[src/rtl/alu_pipe_pkg.sv]
`default_nettype none
// ============================================================================
// Package  : alu_pkg
// Brief    : Command encodings, FSM states, operand classification and default
//            parameters for alu_pipe. Honours ALU_MUL_EN for cmds 9/10.
// Revision : 1.0 - initial release
// ============================================================================
package alu_pkg;

    localparam int c_DEF_WIDTH   = 8;
    localparam int c_DEF_TIMEOUT = 16;
    localparam int c_DEF_MUL_LAT = 3;

    typedef enum logic [3:0] {
        A_ADD     = 4'd0,
        A_SUB     = 4'd1,
        A_ADD_CIN = 4'd2,
        A_SUB_CIN = 4'd3,
        A_INC_A   = 4'd4,
        A_DEC_A   = 4'd5,
        A_INC_B   = 4'd6,
        A_DEC_B   = 4'd7,
        A_CMP     = 4'd8,
        A_MUL_INC = 4'd9,
        A_MUL_SHL = 4'd10
    } arith_cmd_e;

    typedef enum logic [3:0] {
        L_AND     = 4'd0,
        L_NAND    = 4'd1,
        L_OR      = 4'd2,
        L_NOR     = 4'd3,
        L_XOR     = 4'd4,
        L_XNOR    = 4'd5,
        L_NOT_A   = 4'd6,
        L_NOT_B   = 4'd7,
        L_SHR1_A  = 4'd8,
        L_SHL1_A  = 4'd9,
        L_SHR1_B  = 4'd10,
        L_SHL1_B  = 4'd11,
        L_ROL_A_B = 4'd12,
        L_ROR_A_B = 4'd13
    } logic_cmd_e;

    typedef enum logic [1:0] {
        IDLE = 2'd0,
        WAIT = 2'd1,
        MUL  = 2'd2
    } state_e;

    typedef enum logic [1:0] {
        OPC_TWO     = 2'd0,
        OPC_A       = 2'd1,
        OPC_B       = 2'd2,
        OPC_INVALID = 2'd3
    } op_class_e;

    function automatic op_class_e op_class(input logic mode, input logic [3:0] cmd);
        op_class_e cls;
        cls = OPC_INVALID;
        if (mode) begin
            case (arith_cmd_e'(cmd))
                A_INC_A, A_DEC_A:                        cls = OPC_A;
                A_INC_B, A_DEC_B:                        cls = OPC_B;
                A_ADD, A_SUB, A_ADD_CIN, A_SUB_CIN, A_CMP: cls = OPC_TWO;
`ifdef ALU_MUL_EN
                A_MUL_INC, A_MUL_SHL:                    cls = OPC_TWO;
`endif
                default:                                 cls = OPC_INVALID;
            endcase
        end else begin
            case (logic_cmd_e'(cmd))
                L_NOT_A, L_SHR1_A, L_SHL1_A:             cls = OPC_A;
                L_NOT_B, L_SHR1_B, L_SHL1_B:             cls = OPC_B;
                L_AND, L_NAND, L_OR, L_NOR, L_XOR, L_XNOR,
                L_ROL_A_B, L_ROR_A_B:                    cls = OPC_TWO;
                default:                                 cls = OPC_INVALID;
            endcase
        end
        return cls;
    endfunction

endpackage
`default_nettype wire

[src/rtl/alu_pipe_if.sv]
`default_nettype none
// ============================================================================
// Interface : alu_pipe_if
// Brief     : Driver/monitor-facing command and result bus of alu_pipe.
// Revision  : 1.0 - initial release
// ============================================================================
interface alu_pipe_if #(
    parameter int WIDTH = 8
);
    logic               ce;
    logic               mode;
    logic [3:0]         cmd;
    logic [1:0]         inp_valid;
    logic [WIDTH-1:0]   opa;
    logic [WIDTH-1:0]   opb;
    logic               cin;
    logic [2*WIDTH-1:0] res;
    logic               res_valid;
    logic               busy;
    logic               err;
    logic               oflow;
    logic               cout;
    logic               g;
    logic               l;
    logic               e;

    modport master (
        output ce, mode, cmd, inp_valid, opa, opb, cin,
        input  res, res_valid, busy, err, oflow, cout, g, l, e
    );

    modport slave (
        input  ce, mode, cmd, inp_valid, opa, opb, cin,
        output res, res_valid, busy, err, oflow, cout, g, l, e
    );
endinterface
`default_nettype wire

[src/rtl/alu_pipe_mul.sv]
`default_nettype none
// ============================================================================
// Module   : alu_mul_pipe
// Brief    : Registered multiplier with LAT stages and a matching valid chain.
// Revision : 1.0 - initial release
// ============================================================================
module alu_mul_pipe #(
    parameter int OP_W  = 9,
    parameter int OUT_W = 16,
    parameter int LAT   = 3
) (
    input  logic             clk,
    input  logic             rst,
    input  logic             i_ce,
    input  logic             i_valid,
    input  logic [OP_W-1:0]  i_a,
    input  logic [OP_W-1:0]  i_b,
    output logic             o_valid,
    output logic [OUT_W-1:0] o_prod
);

    logic [LAT-1:0]   r_vld;
    logic [OUT_W-1:0] r_prod [LAT];

    // Product is formed at OUT_W so the truncation is implicit
    always_ff @(posedge clk) begin
        if (!rst) begin
            r_vld <= '0;
            for (int i = 0; i < LAT; i++) r_prod[i] <= '0;
        end else if (i_ce) begin
            r_vld     <= {r_vld[LAT-2:0], i_valid};
            r_prod[0] <= OUT_W'(i_a) * OUT_W'(i_b);
            for (int i = 1; i < LAT; i++) r_prod[i] <= r_prod[i-1];
        end
    end

    assign o_valid = r_vld[LAT-1];
    assign o_prod  = r_prod[LAT-1];

endmodule
`default_nettype wire

[src/rtl/alu_pipe.sv]
`default_nettype none
// ============================================================================
// Module   : alu_pipe
// Brief    : Parametrised ALU with split operand arrival, timeout and optional
//            pipelined multiply (enabled by defining ALU_MUL_EN).
// Revision : 1.0 - initial release
// ============================================================================
module alu_pipe
    import alu_pkg::*;
#(
    parameter int WIDTH   = c_DEF_WIDTH,
    parameter int TIMEOUT = c_DEF_TIMEOUT,
    parameter int MUL_LAT = c_DEF_MUL_LAT
) (
    input  logic      clk,
    input  logic      rst,
    alu_pipe_if.slave bus
);

    localparam int c_RW = 2 * WIDTH;
    localparam int c_SH = $clog2(WIDTH);
    localparam int c_CW = $clog2(TIMEOUT + 1);
    localparam logic [WIDTH:0] c_ONE = {{WIDTH{1'b0}}, 1'b1};

    state_e            r_state, w_state_nxt;
    logic [c_CW-1:0]   r_cnt, w_cnt_nxt;
    logic [WIDTH-1:0]  r_opa, r_opb;
    logic [3:0]        r_cmd;
    logic              r_mode, r_cin, r_have_a;

    logic [c_RW-1:0]   r_res;
    logic              r_res_valid, r_err, r_oflow, r_cout, r_g, r_l, r_e;

    logic              w_in_wait;
    logic [3:0]        w_cmd;
    logic              w_mode, w_cin;
    logic [WIDTH-1:0]  w_a, w_b;
    op_class_e         w_cls;
    logic              w_is_mul;

    logic [WIDTH:0]    w_xa, w_xb, w_xc, w_t;
    logic [WIDTH-1:0]  w_lv;
    logic [c_RW-1:0]   w_rot, w_res;
    logic [c_SH-1:0]   w_amt;
    logic              w_hi_b;
    logic              w_err, w_oflow, w_cout, w_g, w_l, w_e;

    logic              w_go, w_latch, w_fire, w_fail, w_mul_go, w_mul_done;
    logic              w_mul_vld;
    logic [c_RW-1:0]   w_mul_prod;

    // In WAIT the latched command and present operand take over from the bus
    assign w_in_wait = (r_state == WAIT);
    assign w_cmd     = w_in_wait ? r_cmd  : bus.cmd;
    assign w_mode    = w_in_wait ? r_mode : bus.mode;
    assign w_cin     = w_in_wait ? r_cin  : bus.cin;
    assign w_a       = (w_in_wait &&  r_have_a) ? r_opa : bus.opa;
    assign w_b       = (w_in_wait && !r_have_a) ? r_opb : bus.opb;
    assign w_cls     = op_class(w_mode, w_cmd);

    assign w_xa   = {1'b0, w_a};
    assign w_xb   = {1'b0, w_b};
    assign w_xc   = {{WIDTH{1'b0}}, w_cin};
    assign w_amt  = w_b[c_SH-1:0];
    assign w_hi_b = |(w_b >> c_SH);

    always_comb begin
        w_res   = '0;
        w_err   = 1'b0;
        w_oflow = 1'b0;
        w_cout  = 1'b0;
        w_g     = 1'b0;
        w_l     = 1'b0;
        w_e     = 1'b0;
        w_t     = '0;
        w_lv    = '0;
        w_rot   = '0;
        if (w_mode) begin
            case (arith_cmd_e'(w_cmd))
                A_ADD:     begin w_t = w_xa + w_xb;        w_cout  = w_t[WIDTH]; end
                A_SUB:     begin w_t = w_xa - w_xb;        w_oflow = w_t[WIDTH]; end
                A_ADD_CIN: begin w_t = w_xa + w_xb + w_xc; w_cout  = w_t[WIDTH]; end
                A_SUB_CIN: begin w_t = w_xa - w_xb - w_xc; w_oflow = w_t[WIDTH]; end
                A_INC_A:   begin w_t = w_xa + c_ONE;       w_cout  = w_t[WIDTH]; end
                A_DEC_A:   begin w_t = w_xa - c_ONE;       w_oflow = w_t[WIDTH]; end
                A_INC_B:   begin w_t = w_xb + c_ONE;       w_cout  = w_t[WIDTH]; end
                A_DEC_B:   begin w_t = w_xb - c_ONE;       w_oflow = w_t[WIDTH]; end
                A_CMP: begin
                    w_g = (w_a > w_b);
                    w_l = (w_a < w_b);
                    w_e = (w_a == w_b);
                end
                default:   w_err = 1'b1;
            endcase
            w_res = {{(WIDTH-1){1'b0}}, w_t};
        end else begin
            case (logic_cmd_e'(w_cmd))
                L_AND:     w_lv = w_a & w_b;
                L_NAND:    w_lv = ~(w_a & w_b);
                L_OR:      w_lv = w_a | w_b;
                L_NOR:     w_lv = ~(w_a | w_b);
                L_XOR:     w_lv = w_a ^ w_b;
                L_XNOR:    w_lv = ~(w_a ^ w_b);
                L_NOT_A:   w_lv = ~w_a;
                L_NOT_B:   w_lv = ~w_b;
                L_SHR1_A:  w_lv = w_a >> 1;
                L_SHL1_A:  w_lv = w_a << 1;
                L_SHR1_B:  w_lv = w_b >> 1;
                L_SHL1_B:  w_lv = w_b << 1;
                L_ROL_A_B: begin
                    w_rot = {w_a, w_a} << w_amt;
                    w_lv  = w_rot[c_RW-1:WIDTH];
                    w_err = w_hi_b;
                end
                L_ROR_A_B: begin
                    w_rot = {w_a, w_a} >> w_amt;
                    w_lv  = w_rot[WIDTH-1:0];
                    w_err = w_hi_b;
                end
                default:   w_err = 1'b1;
            endcase
            w_res = {{WIDTH{1'b0}}, w_lv};
        end
    end

`ifdef ALU_MUL_EN
    logic [WIDTH:0] w_mul_a, w_mul_b;

    assign w_is_mul = w_mode && ((w_cmd == A_MUL_INC) || (w_cmd == A_MUL_SHL));
    assign w_mul_a  = (w_cmd == A_MUL_INC) ? (w_xa + c_ONE) : {w_a, 1'b0};
    assign w_mul_b  = (w_cmd == A_MUL_INC) ? (w_xb + c_ONE) : w_xb;

    alu_mul_pipe #(
        .OP_W  (WIDTH + 1),
        .OUT_W (c_RW),
        .LAT   (MUL_LAT)
    ) u_mul (
        .clk     (clk),
        .rst     (rst),
        .i_ce    (bus.ce),
        .i_valid (w_mul_go),
        .i_a     (w_mul_a),
        .i_b     (w_mul_b),
        .o_valid (w_mul_vld),
        .o_prod  (w_mul_prod)
    );
`else
    assign w_is_mul   = 1'b0;
    assign w_mul_vld  = 1'b0;
    assign w_mul_prod = '0;
`endif

    always_comb begin
        w_state_nxt = r_state;
        w_cnt_nxt   = r_cnt;
        w_go        = 1'b0;
        w_latch     = 1'b0;
        w_fire      = 1'b0;
        w_fail      = 1'b0;
        w_mul_go    = 1'b0;
        w_mul_done  = 1'b0;
        case (r_state)
            IDLE: begin
                if (bus.inp_valid == 2'b00) begin
                    w_fail = 1'b1;
                end else begin
                    case (w_cls)
                        OPC_A:   if (bus.inp_valid[0]) w_fire = 1'b1; else w_fail = 1'b1;
                        OPC_B:   if (bus.inp_valid[1]) w_fire = 1'b1; else w_fail = 1'b1;
                        OPC_TWO: begin
                            if (bus.inp_valid == 2'b11) begin
                                w_go = 1'b1;
                            end else begin
                                w_latch     = 1'b1;
                                w_cnt_nxt   = '0;
                                w_state_nxt = WAIT;
                            end
                        end
                        default: w_fire = 1'b1;
                    endcase
                end
            end
            WAIT: begin
                if (r_have_a ? bus.inp_valid[1] : bus.inp_valid[0]) begin
                    w_go        = 1'b1;
                    w_state_nxt = IDLE;
                end else if (r_cnt == c_CW'(TIMEOUT - 1)) begin
                    w_fail      = 1'b1;
                    w_state_nxt = IDLE;
                end else begin
                    w_cnt_nxt = r_cnt + c_CW'(1);
                end
            end
`ifdef ALU_MUL_EN
            MUL: begin
                if (w_mul_vld) begin
                    w_mul_done  = 1'b1;
                    w_state_nxt = IDLE;
                end
            end
`endif
            default: w_state_nxt = IDLE;
        endcase
        if (w_go) begin
            if (w_is_mul) begin
                w_mul_go    = 1'b1;
                w_state_nxt = MUL;
            end else begin
                w_fire = 1'b1;
            end
        end
    end

    always_ff @(posedge clk) begin
        if (!rst) begin
            r_state <= IDLE;
            r_cnt   <= '0;
        end else if (bus.ce) begin
            r_state <= w_state_nxt;
            r_cnt   <= w_cnt_nxt;
        end
    end

    always_ff @(posedge clk) begin
        if (!rst) begin
            r_opa       <= '0;
            r_opb       <= '0;
            r_cmd       <= '0;
            r_mode      <= 1'b0;
            r_cin       <= 1'b0;
            r_have_a    <= 1'b0;
            r_res       <= '0;
            r_res_valid <= 1'b0;
            r_err       <= 1'b0;
            r_oflow     <= 1'b0;
            r_cout      <= 1'b0;
            r_g         <= 1'b0;
            r_l         <= 1'b0;
            r_e         <= 1'b0;
        end else if (bus.ce) begin
            r_res_valid <= w_fire | w_fail | w_mul_done;
            if (w_latch) begin
                r_opa    <= bus.opa;
                r_opb    <= bus.opb;
                r_cmd    <= bus.cmd;
                r_mode   <= bus.mode;
                r_cin    <= bus.cin;
                r_have_a <= bus.inp_valid[0];
            end
            if (w_fire) begin
                r_res   <= w_res;
                r_err   <= w_err;
                r_oflow <= w_oflow;
                r_cout  <= w_cout;
                r_g     <= w_g;
                r_l     <= w_l;
                r_e     <= w_e;
            end else if (w_fail || w_mul_done) begin
                r_res   <= w_mul_done ? w_mul_prod : '0;
                r_err   <= w_fail;
                r_oflow <= 1'b0;
                r_cout  <= 1'b0;
                r_g     <= 1'b0;
                r_l     <= 1'b0;
                r_e     <= 1'b0;
            end
        end
    end

    assign bus.res       = r_res;
    assign bus.res_valid = r_res_valid;
    assign bus.busy      = (r_state != IDLE);
    assign bus.err       = r_err;
    assign bus.oflow     = r_oflow;
    assign bus.cout      = r_cout;
    assign bus.g         = r_g;
    assign bus.l         = r_l;
    assign bus.e         = r_e;

endmodule
`default_nettype wire

[src/flat_wrapper.sv]
// flat-port wrapper written by rule: the top's interface ports become plain ports
module alu_pipe_flat import alu_pkg::*;
#(
    parameter int WIDTH   = c_DEF_WIDTH,
    parameter int TIMEOUT = c_DEF_TIMEOUT,
    parameter int MUL_LAT = c_DEF_MUL_LAT
)
  (clk, rst, bus_ce, bus_mode, bus_cmd, bus_inp_valid, bus_opa, bus_opb, bus_cin, bus_res, bus_res_valid, bus_busy, bus_err, bus_oflow, bus_cout, bus_g, bus_l, bus_e);
  alu_pipe_if #(.WIDTH(WIDTH)) bus_i ();
  input  logic clk;
  input  logic rst;
  input wire logic [$bits(bus_i.ce)-1:0] bus_ce;
  input wire logic [$bits(bus_i.mode)-1:0] bus_mode;
  input wire logic [$bits(bus_i.cmd)-1:0] bus_cmd;
  input wire logic [$bits(bus_i.inp_valid)-1:0] bus_inp_valid;
  input wire logic [$bits(bus_i.opa)-1:0] bus_opa;
  input wire logic [$bits(bus_i.opb)-1:0] bus_opb;
  input wire logic [$bits(bus_i.cin)-1:0] bus_cin;
  output wire logic [$bits(bus_i.res)-1:0] bus_res;
  output wire logic [$bits(bus_i.res_valid)-1:0] bus_res_valid;
  output wire logic [$bits(bus_i.busy)-1:0] bus_busy;
  output wire logic [$bits(bus_i.err)-1:0] bus_err;
  output wire logic [$bits(bus_i.oflow)-1:0] bus_oflow;
  output wire logic [$bits(bus_i.cout)-1:0] bus_cout;
  output wire logic [$bits(bus_i.g)-1:0] bus_g;
  output wire logic [$bits(bus_i.l)-1:0] bus_l;
  output wire logic [$bits(bus_i.e)-1:0] bus_e;
  assign bus_i.ce = bus_ce;
  assign bus_i.mode = bus_mode;
  assign bus_i.cmd = bus_cmd;
  assign bus_i.inp_valid = bus_inp_valid;
  assign bus_i.opa = bus_opa;
  assign bus_i.opb = bus_opb;
  assign bus_i.cin = bus_cin;
  assign bus_res = bus_i.res;
  assign bus_res_valid = bus_i.res_valid;
  assign bus_busy = bus_i.busy;
  assign bus_err = bus_i.err;
  assign bus_oflow = bus_i.oflow;
  assign bus_cout = bus_i.cout;
  assign bus_g = bus_i.g;
  assign bus_l = bus_i.l;
  assign bus_e = bus_i.e;
  alu_pipe #(.WIDTH(WIDTH), .TIMEOUT(TIMEOUT), .MUL_LAT(MUL_LAT)) u_core (.clk(clk), .rst(rst), .bus(bus_i));
endmodule
[config.mk]
export PLATFORM = asap7
export DESIGN_NAME = alu_pipe_flat
export DESIGN_NICKNAME = d
export VERILOG_FILES = /design/src/rtl/alu_pipe_pkg.sv /design/src/rtl/alu_pipe_if.sv /design/src/rtl/alu_pipe_mul.sv /design/src/rtl/alu_pipe.sv /design/src/flat_wrapper.sv
export SDC_FILE = /design/constraint.sdc
export NUM_CORES = 1
export LEC_CHECK = 0
export BUFFER_PORTS_ARGS = -buffer_cell BUFx2_ASAP7_75t_R
export CORE_ASPECT_RATIO = 1.2
export CORE_UTILIZATION = 35
export CORNER = BC
export CTS_BUF_LIST = BUFx16f_ASAP7_75t_R
export CTS_CLUSTER_DIAMETER = 5
export DETAILED_ROUTE_END_ITERATION = 6
export PLACE_DENSITY = 0.65
export REMOVE_ABC_BUFFERS = 1
export SLEW_MARGIN = 20
export SYNTH_ARGS = -nofsm -noshare
export SYNTH_HDL_FRONTEND = slang
export SYNTH_SLANG_ARGS = --single-unit
[constraint.sdc]
# times in ps, capacitances in fF
create_clock -name clk -period 390 [get_ports clk]
set_input_delay 58.5 -clock clk [delete_from_list [all_inputs] [get_ports clk]]
set_output_delay 58.5 -clock clk [all_outputs]
set_load 5 [all_outputs]
==> reports/summary.txt, run 1 <==
status - complete, no violations
cell-internal power - 0.000607 W
Initial Utilization - 35.6%
via/cell ratio - 8.32
Buf+Inv Stages, Crit Path - 2
Slew headroom - 60.7%
Syn Area/Cell - 0.112 sq um
multi-input logic area - 75.9 sq um
CP Class - flip-flop to flip-flop
hold wc startpoint - u_core.r_cnt[4]
max-slew violation count - 0
Main synth FF type - DFFHQNx1
YS warnings - 1
required time worst endpoint - 419 ps
worst r2r src - u_core.r_state[0]
Slew @ Worst Pin - 126 ps
TritonCTS clock tree - done
setup ws final - 1.29 ps
Crit path max-delay family - compound AO/OA/AOI/OAI gates
period utilisation layout - 99.7%
global-route wire length before repair - 4080 um
DR DRC count - 0
die area - 352 sq um
Sink Count - 45
Clock Latency Late Sink - 35 ps
GP Congestion - 0.639
TritonCTS Buffers - 5
CTS Root Cell - BUFx16f
Die Wd - 17.3 um
CP Launch Type - flip-flop
flops & latches, synth - 45
diodes inserted - 0
Sequential Power Share - 20.6%
Power Density - 9400 nW/um^2
Clk pwr share - 19.9%
VDD IR max - 0.00359 V
Unique masters post-synth - 45
largest family of logic cells by synthesized area - compound AO/OA/AOI/OAI gates
Sw Pwr - 0.000396 W
RSZ-0062 raised after global routing - yes
area delta synth->final - 8.70%
cts hold-fix bufs - 0
Async SR Flop Fraction - 0%
CP Launch Point - u_core.r_state[0]
row count - 67
critical path peak fanout - 12
drt wl/cell - 2.58 um
Setup Viol. Count Final - 0
switching part of the total power - 39.4%
sequential cell area - 13.1 sq um
setup tns final - 0 ps
cell count after synthesis - 879
Tot Pwr - 0.00100 W
Max Freq - 2570 MHz
synthesized cell area - 98.2 sq um
vias - 8748
vias in the first global route - 7536
Bufs on Longest Clock Path - 2
Ports - 51
WL final - 2720 um
Fin. Hold Viols - 0
static leakage power - 72.6 nW
Die H - 20.3 um
# fillers - 1431
CP Cell Sequence - BUFx6f, OAI21x1, OAI21x1, BUFx3, OA31x2, OA221x2, AO221x1, NAND2x1, MAJx2, MAJx2, FAx1, AO21x1, OR4x1, AO221x1, AO221x1, AO21x2
largest net degree at the start of global routing - 47
clock period minus worst slack - 389 ps
number of port buffers - 43
crit path max-delay cell type - DFFHQNx2
clk_skew - 2.76 ps
number of DRC markers after the initial detailed-route iteration - 304
H-tree lvl count - 2
logic gate share of total power - 59.5%
share of cells above drive strength 1 - 43.8%
XOR/XNOR Fraction of Synth Area - 9.19%
antenna-violating nets left - 0
Max Cap Viol - 0
adder-cell share of the synthesized area - 1.43%
Critical Path Most Common Cell - AO221x1
crit path DAT - 418 ps
detailed placement HPWL - 2090 um
pre-CTS setup slack - -4.48 ps
core area - 275 sq um
complex-gate fraction of the synthesized area - 38.0%
Simple-Gate Fraction of Synth Area - 28.6%
sequential fraction of the synthesis area - 13.4%
slowest stage delay, CP - 51 ps
final net count - 946
crit end category - flip-flop
drt first pass iters - 4
global route overflow - 0
Hold Path Class - flip-flop to flip-flop
overall global routing resource usage - 9.09%
Worst-path clk slew - 11 ps
[flip-flops by register name, indices dropped and copies added (netlist names), 4 cells and up]
| register | count |
|---|---|
| u_core.bus.res | 9 |
| u_core.r_cmd | 4 |
| u_core.r_cnt | 5 |
| u_core.r_opa | 8 |
| u_core.r_opb | 8 |
[power by group through the flow]
stage	Sequential, W	Combinational (W)	Clock (W)
3_5_place_dp	0.000211	0.000584	0
6_report	0.000207	0.000597	0.000199
2_1_floorplan	0.000217	0.000474	0
3_3_place_gp	0.000211	0.000582	0
4_1_cts	0.000207	0.000587	0.000202
5_1_grt	0.000207	0.000615	0.000209
[kinds of logic (layout without fill, tap and decap cells)]
| group | count (synthesis) | in the layout |
|---|---|---|
| AOI/OAI and AO/OA | 319 | 319 |
| buffers and inverters | 143 | 175 |
| other | 1 | 7 |
| and+or+nand+nor | 306 | 306 |
| DFF | 45 | 45 |
| adders and majority gates | 9 | 9 |
| xor gates and xnor gates | 56 | 56 |
[what timing repair did]
item | 4_1_cts | 5_1_grt
setup buffers | 2 | 5
pin swaps | 1 | 9
cloned | 0 | 0
setup endpoints to repair | 1 | 3
resized for setup | 2 | 2
hold endpoints to repair | 0 | 0
[cells in the mapped netlist (2+ instances only)]
library cell  instances  area share (%)
INVx1                58             2.6
BUFx6f                5            0.74
AO222x2               7             1.2
OA21x2               67             7.0
AND2x2               62             5.5
OAI21x1              25             3.0
NAND3x1               3            0.49
XOR2x2                8             1.3
OA211x2              62             7.4
FAx1                  3            0.62
AO21x1               63             5.6
OR3x1                47             4.2
AND4x1                9            0.94
BUFx2                73             5.4
AO221x1              28             4.2
NAND2x1              59             5.3
XNOR2x1               3            0.53
AND3x1               60             5.3
DFFHQNx1             45              13
AOI211x1              3            0.53
NOR2x1               21             1.9
AOI221x1              3            0.62
BUFx3                 6            0.53
OR4x1                19             2.0
OA33x2                2            0.30
OR2x2                 9            0.80
AOI21x1              19             2.3
NOR3x1                4            0.65
AO32x1               20             2.4
AND5x1                5            0.59
MAJx2                 6            0.80
OR5x1                 7            0.83
OAI22x1               4            0.59
OA31x2                7             1.6
XNOR2x2              45             7.4
AO33x2                3            0.45
[layer usage]
metal  routed length [um]  global-route usage (%)  vias to the layer above
M7                      0                       0                        -
M6                      0                       0                        0
M5                    104                    2.51                        0
M4                    264                    2.08                       64
M3                   1360                    18.9                      625
M2                    991                    20.4                     4758
M1                      -                       -                     3301
[placed cells by master, fill, tap and decap left out, types with 25 or more instances in the layout]
cell,n
OA21x2,67
AO21x1,63
OA211x2,62
AND2x2,62
BUFx3,62
AND3x1,60
NAND2x1,59
INVx1,57
OR3x1,47
XNOR2x2,45
DFFHQNx1,44
BUFx2,43
AO221x1,28
OAI21x1,25
[path summary, 6_finish.rpt]
check | end | slack, ps | cells past startpoint
max | u_core.bus.res[7] | 1 | 16
max reg2reg | u_core.bus.res[7] | 1 | 16
min | u_core.r_cnt[4] | 37 | 1
min reg2reg | u_core.r_cnt[4] | 37 | 1
[through the flow]
step / hold WS [ps] / area, sq um / instances / utilization (%)
after floorplan: 35.4 / 91.9 / 801 / -
after global placement: 37.1 / 104 / 1036 / 37.8
after detailed placement: 37.1 / 104 / 1036 / 37.8
after CTS: 37.3 / 106 / 1046 / 38.6
after global routing: 39.3 / 107 / 1051 / 38.7
final: 37.1 / 107 / 1051 / 38.7
[worst reg2reg max path, stage by stage (launching register included)]
cell and delay [ps]:
DFFHQNx2 51, BUFx6f 22, OAI21x1 16, OAI21x1 13, BUFx3 16, OA31x2 17
OA221x2 25, AO221x1 28, NAND2x1 11, MAJx2 18, MAJx2 19, FAx1 40
AO21x1 24, OR4x1 24, AO221x1 22, AO221x1 22, AO21x2 16
[cell type report]
type,instances,area share (%)
multi-input cells,690,71.1
flip-flops and latches,45,12.3
repair buffers,108,8.43
well taps,134,3.66
inverters,59,2.49
clock buffers,5,1.50
tie cells,7,0.287
clock inverters,3,0.205
(Power assumes the default switching activity.)
==> run 2, diff against run 1 <==
CORE_ASPECT_RATIO = 0.5   (was 1.2)
SLEW_MARGIN = unset   (was 20)
==> reports/summary.txt, run 2 (synthesis gave the netlist of run 1 again) <==
final cell count without fillers - 1007
cts hold-fix bufs - 0
required time worst endpoint - 421 ps
Bufs on Longest Clock Path - 2
Min-Delay Path Depth - 1
Tot Pwr - 0.00102 W
period utilisation layout - 100%
Worst-path clk slew - 12 ps
static leakage power - 73.5 nW
number of port buffers - 43
status - finished with violations
WL final - 2860 um
gr busiest metal - M2
row count - 43
number of DRC markers after the initial detailed-route iteration - 307
M2 Track Usage GR - 22.4%
area delta synth->final - 8.04%
CP Cell Sequence - BUFx3, INVx1, AND3x2, OR4x1, OA221x2, AO221x1, NAND2x1, MAJx2, MAJx2, FAx1, BUFx3, AO21x1, OR4x1, AO221x1, AO221x1, AO21x2
Hold WS - 37.2 ps
Cell Count Post-Placement - 993
Fin. Hold Viols - 0
GP Congestion - 0.664
VDD IR max - 0.00424 V
max reg flops - 9
crit end category - flip-flop
global route overflow - 0
Die Wd - 25.7 um
commonest non-fill, non-tap cell in the layout - OA21x2
Clock Latency Late Sink - 35 ps
detailed placement HPWL - 2180 um
CP Class - flip-flop to flip-flop
Max Freq - 2560 MHz
commonest cells after routing, fill and taps aside - 67 x OA21x2, 65 x BUFx3, 63 x AO21x1
RSZ-0062 raised after global routing - yes
placed inst area - 103 sq um
drt first pass iters - 4
DR DRC count - 0
drt wl/cell - 2.84 um
vias - 9095
Slew @ Worst Pin - 131 ps
largest net degree at the start of global routing - 47
# fillers - 1348
max-slew violation count - 0
CP Launch Type - flip-flop
overall global routing resource usage - 9.33%
final net count - 950
sequential cell area - 13.1 sq um
crit path DAT - 421 ps
multi-input logic area - 76.0 sq um
post-route cell area - 106 sq um
crit path max-delay cell type - DFFHQNx1
Reg2Reg Depth - 16
via/cell ratio - 9.03
clk_skew - 3.71 ps
die area - 356 sq um
antenna-violating nets left - 0
Sink Count - 45
clock period minus worst slack - 391 ps
Initial Utilization - 35.7%
M3 GRT Util - 17.8%
Max Cap Viol - 0
M4 GRT Util - 2.71%
Hold Path Class - flip-flop to flip-flop
TritonCTS Buffers - 5
Ports - 51
Critical Path Most Common Cell - AO221x1
Die H - 13.8 um
H-tree lvl count - 2
setup ws final - -0.726 ps
vias in the first global route - 7753
share of cells above drive strength 1 - 44.2%
critical path peak fanout - 6
CTS Root Cell - BUFx16f
Power Density - 9630 nW/um^2
core area - 275 sq um
slowest stage delay, CP - 47 ps
failing checks - negative setup slack
Setup Viol. Count Final - 1
TritonCTS clock tree - done
Slew headroom - 58.9%
diodes inserted - 0
global-route wire length before repair - 4260 um
run 2: cell types whose count changed in the layout (fill, tap and decap cells not counted):
cell,delta
AND2x2,-1
AND3x1,-1
BUFx4f,+1
CKINVDCx6p67,+1
AND2x4,+1
INVx2,-1
BUFx3,+3
AND3x2,+1
run 2: final timing paths:
check                                  startpoint           endpoint  slack (ps)
worst max-delay path            u_core.r_state[0]  u_core.bus.res[7]        -0.7
worst min-delay path              u_core.r_cnt[4]    u_core.r_cnt[4]          37
worst max register to register  u_core.r_state[0]  u_core.bus.res[7]        -0.7
worst min register to register    u_core.r_cnt[4]    u_core.r_cnt[4]          37
run 2: cell type report:
cell class | count | share of cell area (%)
clock buffer | 5 | 1.51
clock inverter | 3 | 0.495
inverter | 59 | 2.49
multi-input combinational | 690 | 71.6
sequential | 45 | 12.4
tap | 86 | 2.36
tie | 7 | 0.289
timing repair buffer | 112 | 8.84
run 2: routing by layer:
metal	share of wire [%]	wire length (um)	vias up
M4	15	420	109
M7	0	0	-
M3	46	1300	879
M5	3.5	100	2
M1	-	-	3309
M2	36	1030	4796
M6	0.10	3	0
run 2: where the power goes:
| part | internal (W) | switching, W |
|---|---|---|
| sequential | 0.000196 | 0.0000104 |
| clock | 0.000123 | 0.0000873 |
| combinational | 0.000292 | 0.000312 |
| total | 0.000611 | 0.000410 |
run 2: critical path: cells and delay by family, from the launching register on:
family / cells / cell delay, ps
AO/OA/AOI/OAI: 6 / 130
adder cells (fa/ha/maj): 3 / 66
buffers and inverters: 3 / 55
flip-flops: 1 / 47
AND/OR/NAND/NOR: 4 / 86
run 2: what timing repair did:
| action | CTS | global route |
|---|---|---|
| pin swaps | 0 | 4 |
| resized for setup | 1 | 8 |
| setup buffers | 2 | 4 |
| setup endpoints to repair | 1 | 1 |
| cloned | 0 | 0 |
run 2: per-stage QoR:
stage               setup slack (ps)  utilization, %  TNS, ps
floorplan                       -185               -    -6914
global route                   -10.8            38.6    -10.8
detailed placement             -6.95            37.6    -6.95
global placement               -2.84            37.6    -2.84
finish                        -0.726            38.6   -0.726
CTS                            0.650            38.4        0
